File: src/rtl/rx_iq_packer_pkg.sv
// Shared constants for the RX sample packer and the USB transmit engine.
// Block geometry and ADC full-scale codes.
package rx_iq_packer_pkg;
   localparam int WORDS_PER_BLOCK  = 82;
   localparam int RX_PAYLOAD_BYTES = 492;
   localparam int ADC_BITS         = 16;
   localparam int CLIP_HOLD        = 12_288_000;

   localparam logic [ADC_BITS-1:0] ADC_FS_POS = {1'b0, {(ADC_BITS-1){1'b1}}};
   localparam logic [ADC_BITS-1:0] ADC_FS_NEG = {1'b1, {(ADC_BITS-1){1'b0}}};
endpackage

File: src/rtl/rx_iq_packer_clip_stretch.sv
// ADC overload detector with a retriggerable hold counter.
// clip rises one clock after a full-scale code and stays up CLIP_HOLD clocks.
module clip_stretch #(
   parameter int ADC_BITS  = 16,
   parameter int CLIP_HOLD = 12_288_000
) (
   input  logic                clk,
   input  logic                reset,
   input  logic [ADC_BITS-1:0] adc_data,
   output logic                clip
);
   localparam int CW = (CLIP_HOLD > 2) ? $clog2(CLIP_HOLD) : 1;
   localparam logic [ADC_BITS-1:0] FS_POS = {1'b0, {(ADC_BITS-1){1'b1}}};
   localparam logic [ADC_BITS-1:0] FS_NEG = {1'b1, {(ADC_BITS-1){1'b0}}};
   localparam logic [CW-1:0] HOLD_LAST = CW'(CLIP_HOLD - 1);

   logic [CW-1:0] clip_cnt;
   logic          ovl;

   assign ovl = (adc_data == FS_POS) || (adc_data == FS_NEG);

   // Load the hold count on overload, otherwise run it down to zero.
   always_ff @(posedge clk) begin
      if (!reset) begin
         clip_cnt <= '0;
         clip     <= 1'b0;
      end else if (ovl) begin
         clip_cnt <= HOLD_LAST;
         clip     <= 1'b1;
      end else if (clip_cnt != '0) begin
         clip_cnt <= clip_cnt - 1'b1;
         clip     <= 1'b1;
      end else begin
         clip     <= 1'b0;
      end
   end
endmodule

File: src/rtl/rx_iq_packer.sv
// Packs DDC I/Q samples into 48-bit words of a ping-pong sample RAM.
// Announces each completed half on adc_mem_block; also drives the clip flag.
module rx_iq_packer
   import rx_iq_packer_pkg::*;
#(
   parameter int WORDS     = WORDS_PER_BLOCK,
   parameter int ABITS     = ADC_BITS,
   parameter int HOLD      = CLIP_HOLD
) (
   input  logic             adc_clock,
   input  logic             reset,
   input  logic             rx_on,
   input  logic             iq_strobe,
   input  logic [23:0]      i_data,
   input  logic [23:0]      q_data,
   input  logic [ABITS-1:0] adc_data,
   output logic             mem_we,
   output logic [7:0]       mem_waddr,
   output logic [47:0]      mem_wdata,
   output logic             adc_mem_block,
   output logic             clip
);
   localparam logic [6:0] LAST_WORD = 7'(WORDS - 1);

   logic       wr_half;
   logic [6:0] word_cnt;

   // Registered RAM write and ping-pong half control; first half filled is 1.
   always_ff @(posedge adc_clock) begin
      if (!reset) begin
         mem_we        <= 1'b0;
         mem_waddr     <= '0;
         mem_wdata     <= '0;
         adc_mem_block <= 1'b0;
         wr_half       <= 1'b1;
         word_cnt      <= '0;
      end else begin
         mem_we <= 1'b0;
         if (!rx_on) begin
            word_cnt <= '0;
         end else if (iq_strobe) begin
            mem_we    <= 1'b1;
            mem_waddr <= {wr_half, word_cnt};
            mem_wdata <= {i_data, q_data};
            if (word_cnt == LAST_WORD) begin
               word_cnt      <= '0;
               adc_mem_block <= wr_half;
               wr_half       <= ~wr_half;
            end else begin
               word_cnt <= word_cnt + 7'd1;
            end
         end
      end
   end

   clip_stretch #(
      .ADC_BITS  (ABITS),
      .CLIP_HOLD (HOLD)
   ) u_clip (
      .clk      (adc_clock),
      .reset    (reset),
      .adc_data (adc_data),
      .clip     (clip)
   );
endmodule

File: config.mk
export PLATFORM = asap7
export DESIGN_NAME = rx_iq_packer
export DESIGN_NICKNAME = d
export VERILOG_FILES = /design/src/rtl/rx_iq_packer_pkg.sv /design/src/rtl/rx_iq_packer_clip_stretch.sv /design/src/rtl/rx_iq_packer.sv
export SDC_FILE = /design/constraint.sdc
export NUM_CORES = 1
export LEC_CHECK = 0
export ABC_CLOCK_PERIOD_IN_PS = 700
export BUFFER_PORTS_ARGS = -buffer_cell BUFx2_ASAP7_75t_R
export CAP_MARGIN = 10
export CORE_ASPECT_RATIO = 0.5
export CORE_MARGIN = 1
export CORE_UTILIZATION = 58
export CORNER = TC
export DETAILED_ROUTE_END_ITERATION = 8
export PLACE_DENSITY = 0.95
export SLEW_MARGIN = 10
export SYNTH_ARGS = -nofsm -noshare
export SYNTH_HDL_FRONTEND = slang
export SYNTH_HIERARCHICAL = 1
export SYNTH_MINIMUM_KEEP_SIZE = 0
export SYNTH_SLANG_ARGS = --single-unit
File: constraint.sdc
# times in ps, capacitances in fF
create_clock -name adc_clock -period 700 [get_ports adc_clock]
set_input_delay 35 -clock adc_clock [delete_from_list [all_inputs] [get_ports adc_clock]]
set_output_delay 35 -clock adc_clock [all_outputs]
set_load 10 [all_outputs]
After elaboration in Yosys (flattened, before gate mapping)
Index checks and enable logic that the tools add are counted.

word-level totals
  bits in registers = 91
  output and inout port bits = 59
  word-level logic and storage cells = 29
  input port bits = 68

cells by class
  reduce and logical (&&, ||, !) cells = 7
  bitwise logic cells = 2
  equal/unequal tests = 3
  multiplexer cells = 6
  $add $sub $neg = 2

operators with widths
  kind                                                   count
  2-to-1 mux 24 bit                                      2
  nonzero test 24 bit                                    1
  subtractor 24 x 1 -> 24 bit, second input constant     1
  equality test 16 x 15 -> 1 bit, second input constant  1
  equality test 16 bit, second input constant            1
  adder 7 x 1 -> 7 bit, second input constant            1
  equality test 7 bit, second input constant             1
  2-to-1 mux 7 bit                                       1
  AND reduction 2 bit                                    2
  2-to-1 mux 1 bit                                       3
  AND reduction 3 bit                                    1
  inverter 1 bit                                         2
  nonzero test 2 bit                                     1
  OR reduction 2 bit                                     1
  logical OR 1 bit                                       1

Logic depth before layout (Yosys ltp)
Gate-level depths: netlist of run 1.

  depth in word-level cells = 3
  gate-level depth with buffers = 6
  gate-level depth less buffers = 5

By module
The synthesis of run 1 kept the hierarchy.

by module, submodules not included
  module        cells each  seq. area each (µm²)  area an instance (µm²)  times used
  rx_iq_packer  300         19.246                38.841                  1
  clip_stretch  154         7.290                 20.937                  1

Worst setup path before layout of run 1
OpenSTA, ideal clock, no wires.

  path type = register to register
  start point = register u_clip.clip_cnt[3]
  end point = register u_clip.clip_cnt[17]
  setup time = 18.0 ps
  slack = 431.8 ps
  arrival time = 250.2 ps
  required time = 682.0 ps
  cell stages (with the launch flop) = 7
  cell sequence = DFFHQNx1 > AND3x1 > AND5x2 > BUFx6f > AND4x2 > XNOR2x1 > OA21x2

between the ends
  longest elaborated chain between the ends = 3
  elaborated cells between the ends (all ways) = 5
  those cells by class = add/sub: 1; mux: 2; reduce/logical: 2

ends and longest elaborated chain
  item                         line                             RTL
  start: declaration           rx_iq_packer_clip_stretch.sv:17  logic [CW-1:0] clip_cnt;
  start signal: assignment     rx_iq_packer_clip_stretch.sv:31  clip_cnt <= clip_cnt - 1'b1;
  subtractor 24 x 1 -> 24 bit  rx_iq_packer_clip_stretch.sv:31
  2-to-1 mux 24 bit            rx_iq_packer_clip_stretch.sv:30  end else if (clip_cnt != '0) begin
  2-to-1 mux 24 bit            rx_iq_packer_clip_stretch.sv:27  end else if (ovl) begin

Parallel ways exist; a longest one is shown, timed or not. The select of a mux whose other input is x is not followed.
A chain may end at the register's enable or synchronous reset.

Worst setup path after layout of run 1
  start point = register u_clip.clip_cnt[3]
  end point = register u_clip.clip_cnt[21]

The elaborated chain is that of the path after synthesis.

==> results of run 1 <==
[Yosys cell counts (all sizes together), types with 4 or more instances]
library cell  count
DFFHQN           91
AND4             13
NAND3             4
AOI21             8
AO21             15
OA21             17
AND3             15
NAND2            16
BUF              27
XOR2              7
AND5              8
AND2              7
OR2              51
OA211            60
INV              81
NOR2              6
XNOR2             9
OR4               7
[cells in the final DEF, fill, tap and decap left out]
| cell type | Yosys | layout |
|---|---|---|
| AND2x2 | 7 | 7 |
| AND3x1 | 12 | 12 |
| AND3x2 | 2 | 2 |
| AND3x4 | 1 | 1 |
| AND4x1 | 9 | 9 |
| AND4x2 | 4 | 4 |
| AND5x1 | 7 | 7 |
| AND5x2 | 1 | 1 |
| AO21x1 | 14 | 14 |
| AO21x2 | 1 | 1 |
| AO31x2 | 2 | 2 |
| AO32x1 | 1 | 1 |
| AOI211x1 | 1 | 1 |
| AOI21x1 | 8 | 8 |
| BUFx2 | 23 | 130 |
| BUFx3 | 3 | 1 |
| BUFx4 | 0 | 9 |
| BUFx4f | 0 | 4 |
| DFFHQNx1 | 91 | 91 |
| INVx1 | 80 | 80 |
| INVx3 | 1 | 1 |
| INVx5 | 0 | 2 |
| NAND2x1 | 15 | 15 |
| NAND2x2 | 1 | 1 |
| NAND3x1 | 4 | 4 |
| NOR2x1 | 6 | 6 |
| OA211x2 | 60 | 60 |
| OA21x2 | 17 | 17 |
| OAI21x1 | 2 | 2 |
| OR2x2 | 51 | 51 |
| OR3x1 | 3 | 3 |
| OR4x1 | 7 | 7 |
| OR5x1 | 3 | 3 |
| XNOR2x1 | 4 | 4 |
| XNOR2x2 | 5 | 5 |
| XOR2x2 | 7 | 7 |
[worst max path at each step]
stage,startpoint,to,depth (start not counted)
floorplan,u_clip/clip_cnt[3],u_clip/clip_cnt[17],6
global placement,adc_data[5],u_clip/clip_cnt[16],6
detailed placement,adc_data[5],u_clip/clip_cnt[16],6
CTS,u_clip/clip_cnt[3],u_clip/clip_cnt[21],5
global route,u_clip/clip_cnt[10],u_clip/clip_cnt[21],5
finish,u_clip/clip_cnt[3],u_clip/clip_cnt[21],5
[worst min-delay path: stages]
cell	delay [ps]
BUFx2	15
BUFx2	25
AND4x1	19
[through the flow]
step                setup slack (ps)  cells  total power [mW]  cell area [µm²]  util (%)
global route                     394    625             0.599             70.4      70.0
floorplan                        432    454             0.474             59.8         -
global placement                 397    606             0.494             68.5      68.2
detailed placement               398    606             0.498             68.5      68.2
finish                           401    625             0.583             70.4      70.0
CTS                              403    625             0.582             70.4      70.0
[power breakdown]
group / switching (mW) / internal (mW)
clock: 0.0520 / 0.0368
sequential: 0.0190 / 0.191
combinational: 0.144 / 0.139
[sequential cells by signal (all words and copies together), names as in the netlist]
| name | flops |
|---|---|
| mem_waddr | 8 |
| mem_wdata | 48 |
| mem_we | 1 |
| adc_mem_block | 1 |
| u_clip/clip_cnt | 24 |
| wr_half | 1 |
| u_clip/clip | 1 |
| word_cnt | 7 |
[kinds of logic (layout without fill, tap and decap cells)]
logic type / count (synthesis) / count (layout) / share of synthesized area (%)
and+or+nand+nor: 133 / 133 / 21.7
DFF: 91 / 91 / 44.4
xor gates and xnor gates: 16 / 16 / 4.39
buffers and inverters: 108 / 227 / 9.46
AOI/OAI and AO/OA: 106 / 106 / 20.0
[layer usage]
layer | vias up | share of wire (%)
M1 | 1746 | -
M2 | 2258 | 34
M3 | 252 | 51
M4 | 114 | 6.2
M5 | 0 | 8.2
M6 | 0 | 0
M7 | - | 0
[final cells by class]
cell class / count / area [µm²] / share of cell area (%)
multi-input combinational: 255 / 27.6 / 39.2
timing repair buffer: 130 / 9.49 / 13.5
clock inverter: 2 / 0.204 / 0.290
tap: 52 / 1.52 / 2.15
sequential: 91 / 26.5 / 37.7
clock buffer: 14 / 1.46 / 2.07
inverter: 81 / 3.57 / 5.08
==> out/qor.csv, run 1 <==
metric;value;unit
drt-initial-drc-count;128;
die_h;9.18;µm
grt_pass1_wl;1870;µm
wire_per_inst;1.84;µm
antenna_cells;0;
cap_violations;0;
irDropWorstVdd;4020;µV
globalRouteTotalUtil;9.43;%
worstMarginPinSlew;225;ps
first_pass_iters;3;
critPathMaxStageDelay;71;ps
cts.path.max_buffers;2;
post-cts-setup-buffer-count;0;
syn_inst;454;
grt_util_m2;18.5;%
slew-limit-headroom;29.6;%
rr_endpoint;u_clip/clip_cnt[21];
dpl.hpwl;814;µm
ys_types;34;
outcome;finished clean;
crit_family;simple AND/OR/NAND/NOR gates;
grtUsagem4;2.91;%
start_kind;register;
ys_seq_area_share;44.4;%
hold_start;rx_on;
grt_overflow_total;0;
viasPerCell;6.99;
crit_fanout;13;
endpoint_kind;register;
power_density;8280;mW/mm²
io_buffers;126;
path_class;register to register;
cts_resized;0;
remaining_drc_errors;0;
synth_area;59.8;µm²
worstPathRequired;752;ps
die_w;16.4;µm
whs;13.8;ps
r2r-start;u_clip/clip_cnt[3];
synthTopCellsByArea;DFFHQNx1, OA211x2, OR2x2, INVx1, OA21x2;
synth_top_area_share;44.4;%
die-area;150;µm²
whs_endpoint;word_cnt[2];
grt_max_degree;84;
clock_latency;65;ps
clk_pin_slew_worst_paths;27;ps
numCtsBuffers;9;
cp.arrival;351;ps
grt_pass1_vias;4244;
yosys_warnings;33;
final_antenna_net_count;0;
postSynth.asyncResetShare;0;%
place_congestion;0.561;
slew_viol_final;0;
cts.sink_count;91;
initial_utilization;59.5;%
r2r_cells;5;
wirelength;1150;µm
synth_top_area_cell;DFFHQNx1;
timing.setup.tns;0;ps
fin_crit;299;ps
min_path_type;input pin to register;
syn_to_final_growth;17.7;%
core_area;100;µm²
cts_root_buffer;BUFx4;
period_share;42.7;%
fmax;3350;MHz
dr_wl_m3;585;µm
m3_usage;19.6;%
reg2reg_slack;401;ps
drive_gt1_share;53.4;%
drt-m2-wl;395;µm
synth_seq_cells;91;
path_cells;AND3x1 -> AND5x2 -> AND5x1 -> XNOR2x1 -> OA21x2;
hold_depth;3;
busiest_layer;M3;
row_count;26;
power_leakage;66.1;nW
wl_m4;71;µm
vias;4370;
synth_ff_type;DFFHQNx1;
cts_hold_buffers;3;
htree_levels;3;
fill_cells;496;
rsz0062_at_grt;no;
setup_violations;0;
nNetsFinal;636;
path_buf_inv;0;
hold_viol;0;
ioPinCount;127;
avgSynthCellArea;0.132;µm²
syn_nets;522;
cts_tree;done;
finClkSkew;4.36;ps
cp_slowest_cell;DFFHQNx1;
(Power assumes the default switching activity.)
==> run 2, diff against run 1 <==
--- a/config.mk
+++ b/config.mk
@@ -5,15 +5,15 @@
 export SDC_FILE = /design/constraint.sdc
 export NUM_CORES = 1
 export LEC_CHECK = 0
-export ABC_CLOCK_PERIOD_IN_PS = 700
+export ABC_CLOCK_PERIOD_IN_PS = 270
 export BUFFER_PORTS_ARGS = -buffer_cell BUFx2_ASAP7_75t_R
 export CAP_MARGIN = 10
 export CORE_ASPECT_RATIO = 0.5
 export CORE_MARGIN = 1
-export CORE_UTILIZATION = 58
+export CORE_UTILIZATION = 48
 export CORNER = TC
 export DETAILED_ROUTE_END_ITERATION = 8
-export PLACE_DENSITY = 0.95
+export PLACE_DENSITY = 0.86
 export SLEW_MARGIN = 10
 export SYNTH_ARGS = -nofsm -noshare
 export SYNTH_HDL_FRONTEND = slang
==> constraint.sdc (replaced) <==
# times in ps, capacitances in fF
create_clock -name adc_clock -period 270 [get_ports adc_clock]
set_input_delay 13.5 -clock adc_clock [delete_from_list [all_inputs] [get_ports adc_clock]]
set_output_delay 13.5 -clock adc_clock [all_outputs]
set_load 10 [all_outputs]
==> out/qor.csv, run 2 (synthesized netlist as in run 1, its figures left out) <==
metric;value;unit
outcome;finished clean;
core_area;119;µm²
cts_tree;done;
cap_violations;0;
clock_latency;66;ps
antenna_cells;0;
reg2reg_slack;7;ps
final_common_cell;BUFx2;
grt_max_degree;40;
fin_util;65.4;%
cp_slowest_cell;DFFHQNx1;
io_buffers;126;
vias;4755;
cts.sink_count;91;
viasPerCell;6.75;
crit_fanout;5;
drt-initial-drc-count;165;
clk_pin_slew_worst_paths;32;ps
cp.arrival;316;ps
fill_cells;550;
drive_gt1_share;59.0;%
dpl.hpwl;876;µm
wirelength;1280;µm
syn_to_final_growth;29.9;%
cts_root_buffer;BUFx4;
reg_top3;mem_wdata: 48 flops, u_clip/clip_cnt: 24 flops, mem_waddr: 8 flops;
die_w;17.8;µm
numCtsBuffers;9;
cts.path.max_buffers;2;
power_leakage;74.9;nW
post-cts-setup-buffer-count;0;
layout_common_cells;BUFx2, DFFHQNx1, INVx1, OA211x2, OR2x2;
rsz0062_at_grt;no;
path_cells;AND4x2 -> AND5x2 -> AND5x1 -> XNOR2x2 -> AND2x2;
fmax;3810;MHz
remaining_drc_errors;0;
nNetsFinal;711;
die_h;9.89;µm
largest_register_ffs;48;
period_share;97.3;%
endpoint_kind;register;
wire_per_inst;1.82;µm
die-area;176;µm²
critPathMaxStageDelay;59;ps
globalRouteTotalUtil;8.96;%
worstMarginPinSlew;96.6;ps
first_pass_iters;4;
final_antenna_net_count;0;
hold_viol;0;
place_congestion;0.565;
min_path_type;input pin to register;
grt_pass1_wl;2100;µm
row_count;28;
start_kind;register;
setup_violations;0;
timing.setup.tns;0;ps
irDropWorstVdd;14500;µV
finClkSkew;5.44;ps
fin_crit;263;ps
grt_overflow_total;0;
regMostFlops;mem_wdata;
worstPathRequired;324;ps
grt_pass1_vias;4516;
power_density;20900;mW/mm²
fin_total_pwr;1.63;mW
ioPinCount;127;
path_class;register to register;
htree_levels;3;
slew_viol_final;0;
initial_utilization;50.3;%
slew-limit-headroom;69.8;%
[run 2: timing repair]
item / 4_1_cts / 5_1_grt
resized for setup: 0 / 1
setup endpoints to repair: 0 / 3
hold buffers: 54 / 0
hold endpoints to repair: 54 / 0
[run 2: worst max-delay path, delay by kind of cell, from the launching register on]
| kind | cells | cell delay [ps] |
|---|---|---|
| AND/OR/NAND/NOR | 4 | 160 |
| XOR/XNOR | 1 | 31 |
| flip-flops | 1 | 59 |
[run 2: path summary, 6_finish.rpt]
check	from	end	cells past startpoint
setup / recovery	u_clip/clip_cnt[11]	u_clip/clip_cnt[15]	5
hold / removal	reset	mem_wdata[5]	2
setup reg to reg	u_clip/clip_cnt[11]	u_clip/clip_cnt[15]	5
hold reg to reg	u_clip/clip_cnt[12]	u_clip/clip_cnt[12]	2
[run 2: layout make-up]
| class | instances | area [µm²] | area share [%] |
|---|---|---|---|
| multi-input cells | 255 | 27.8 | 35.7 |
| flip-flops and latches | 91 | 26.5 | 34.2 |
| repair buffers | 205 | 15.7 | 20.2 |
| inverters | 81 | 3.57 | 4.60 |
| well taps | 56 | 1.63 | 2.10 |
| clock inverters | 6 | 1.37 | 1.76 |
| clock buffers | 10 | 1.12 | 1.45 |
[run 2: per-layer routing]
layer | track usage [%] | wire [µm] | part of all wire, % | vias up
M1 | - | - | - | 1894
M2 | 17.9 | 433 | 34 | 2422
M3 | 19.3 | 661 | 51 | 323
M4 | 2.48 | 94 | 7.3 | 116
M5 | 3.77 | 94 | 7.3 | 0
M6 | 0 | 0 | 0 | 0
M7 | 0 | 0 | 0 | -
[run 2: through the flow]
| step | instances | hold slack (ps) | area, µm² | worst slack, ps |
|---|---|---|---|---|
| floorplan | 454 | 15.4 | 59.8 | 1.84 |
| global placement | 634 | 44.4 | 71.0 | 7.39 |
| detailed placement | 634 | 44.7 | 71.0 | 3.70 |
| CTS | 704 | 4.15 | 77.5 | 1.83 |
| global route | 704 | 4.05 | 77.7 | 1.48 |
| finish | 704 | 5.80 | 77.7 | 7.31 |
[run 2: report_power, final]
part	total, mW	switching [mW]	internal (mW)
Combinational	0.844	0.423	0.421
Clock	0.256	0.161	0.0950
Sequential	0.527	0.0312	0.496
==> run 3, diff against run 2 <==
--- a/config.mk
+++ b/config.mk
@@ -5,7 +5,7 @@
 export SDC_FILE = /design/constraint.sdc
 export NUM_CORES = 1
 export LEC_CHECK = 0
-export ABC_CLOCK_PERIOD_IN_PS = 270
+export ABC_CLOCK_PERIOD_IN_PS = 230
 export BUFFER_PORTS_ARGS = -buffer_cell BUFx2_ASAP7_75t_R
 export CAP_MARGIN = 10
 export CORE_ASPECT_RATIO = 0.5
@@ -13,6 +13,7 @@
 export CORE_UTILIZATION = 48
 export CORNER = TC
 export DETAILED_ROUTE_END_ITERATION = 8
+export GPL_TIMING_DRIVEN = 0
 export PLACE_DENSITY = 0.86
 export SLEW_MARGIN = 10
 export SYNTH_ARGS = -nofsm -noshare
==> constraint.sdc (replaced) <==
# times in ps, capacitances in fF
create_clock -name adc_clock -period 230 [get_ports adc_clock]
set_input_delay 11.5 -clock adc_clock [delete_from_list [all_inputs] [get_ports adc_clock]]
set_output_delay 11.5 -clock adc_clock [all_outputs]
set_load 10 [all_outputs]
==> out/qor.csv, run 3 (synthesized netlist as in run 1, its figures left out) <==
metric;value;unit
grt_overflow_total;0;
globalRouteTotalUtil;9.19;%
finalWorstSetupSlack;-34.7;ps
cp.arrival;317;ps
cp_slowest_cell;DFFHQNx1;
crit_fanout;7;
drt-initial-drc-count;93;
routed.top_layer;M5;
min_path_type;input pin to register;
slew-limit-headroom;73.8;%
setup_violations;24;
fill_cells;543;
die_w;17.8;µm
antenna_cells;0;
power_density;25400;mW/mm²
fin_total_pwr;2.01;mW
syn_to_final_growth;32.8;%
grt_max_degree;16;
core_area;119;µm²
viasPerCell;6.73;
io_buffers;124;
irDropWorstVdd;18200;µV
hold_viol;0;
crit_family;simple AND/OR/NAND/NOR gates;
worstMarginPinSlew;83.9;ps
clk_pin_slew_worst_paths;28;ps
regMostFlops;mem_wdata;
period_share;115;%
final_antenna_net_count;0;
drt-m2-wl;466;µm
reg_top3;mem_wdata: 48 flops, u_clip/clip_cnt: 24 flops, mem_waddr: 8 flops;
start_kind;register;
initial_utilization;50.3;%
vias;4907;
numCtsBuffers;9;
first_pass_iters;4;
dpl_cell_area;70.5;µm²
die_h;9.89;µm
worstPathRequired;283;ps
cts_tree;done;
layout_common_cells;BUFx2, DFFHQNx1, INVx1, OA211x2, OR2x2;
drive_gt1_share;61.7;%
dr_wl_m3;668;µm
largest_register_ffs;48;
dpl.hpwl;931;µm
outcome;finished with violations;
final_common_cell;BUFx2;
ioPinCount;127;
power_leakage;77.7;nW
post-place-ws;-50.8;ps
cap_violations;0;
wirelength;1330;µm
finClkSkew;4.59;ps
fin_crit;265;ps
critPathMaxStageDelay;59;ps
path_buf_inv;1;
cts_root_buffer;BUFx4;
rsz0062_at_grt;yes;
cts.path.max_buffers;2;
remaining_drc_errors;0;
grt_pass1_vias;4721;
path_class;register to register;
endpoint_kind;register;
die-area;176;µm²
wire_per_inst;1.82;µm
row_count;28;
slew_viol_final;0;
clock_latency;65;ps
fin_util;66.8;%
path_cells;AND3x2 -> AND5x2 -> BUFx6f -> AND4x2 -> XNOR2x1 -> OA21x2;
cts.sink_count;91;
violations;negative setup slack;
fin_area;79.4;µm²
nNetsFinal;737;
htree_levels;3;
grt_pass1_wl;2130;µm
register_area;26.5;µm²
place_congestion;0.550;
wl_m4;84;µm
fmax;3780;MHz
multi_input_area;28.2;µm²
==> run 3: where the power goes <==
part	internal [mW]	switching (mW)
sequential	0.582	0.0422
combinational	0.564	0.520
clock	0.142	0.164
total	1.29	0.726
==> run 3: layer usage <==
layer | global-route usage (%) | vias up
M1 | - | 1945
M2 | 18.5 | 2535
M3 | 19.2 | 309
M4 | 2.61 | 118
M5 | 4.58 | 0
M6 | 0 | 0
M7 | 0 | -
==> run 3: worst reg2reg max path: stages (launching register included) <==
cell	delay, ps
DFFHQNx1	59
AND3x2	35
AND5x2	48
BUFx6f	25
AND4x2	40
XNOR2x1	24
OA21x2	22
==> run 3: repair_timing <==
action | 4_1_cts | 5_1_grt
hold buffers | 55 | 1
endpoints found under the setup margin | 24 | 23
gates resized for setup | 6 | 6
setup buffers | 20 | 5
hold endpoints to repair | 62 | 1
pin swaps | 8 | 7
==> run 3: final timing paths <==
check                      startpoint             endpoint  slack (ps)  depth (start not counted)
hold / removal              iq_strobe               mem_we           4                          4
setup reg to reg   u_clip/clip_cnt[5]  u_clip/clip_cnt[17]         -35                          6
hold reg to reg   u_clip/clip_cnt[12]  u_clip/clip_cnt[12]          68                          2
setup / recovery   u_clip/clip_cnt[5]  u_clip/clip_cnt[17]         -35                          6
==> run 3: layout make-up <==
type                            count  share of cell area, %
Buffer                             27                   2.66
Tap cell                           56                   2.06
Clock buffer                       11                   1.97
Timing Repair Buffer              204                   19.3
Multi-Input combinational cell    255                   35.6
Inverter                           81                   4.50
Clock inverter                      4                  0.459
Sequential cell                    91                   33.4
==> run 3: metrics by stage <==
step / instances / hold slack (ps) / setup TNS (ps)
floorplan: 454 / 13.4 / -424
global placement: 634 / 38.4 / -650
detailed placement: 634 / 38.5 / -699
CTS: 724 / 0.676 / -453
global route: 729 / 0.446 / -589
finish: 729 / 4.45 / -483
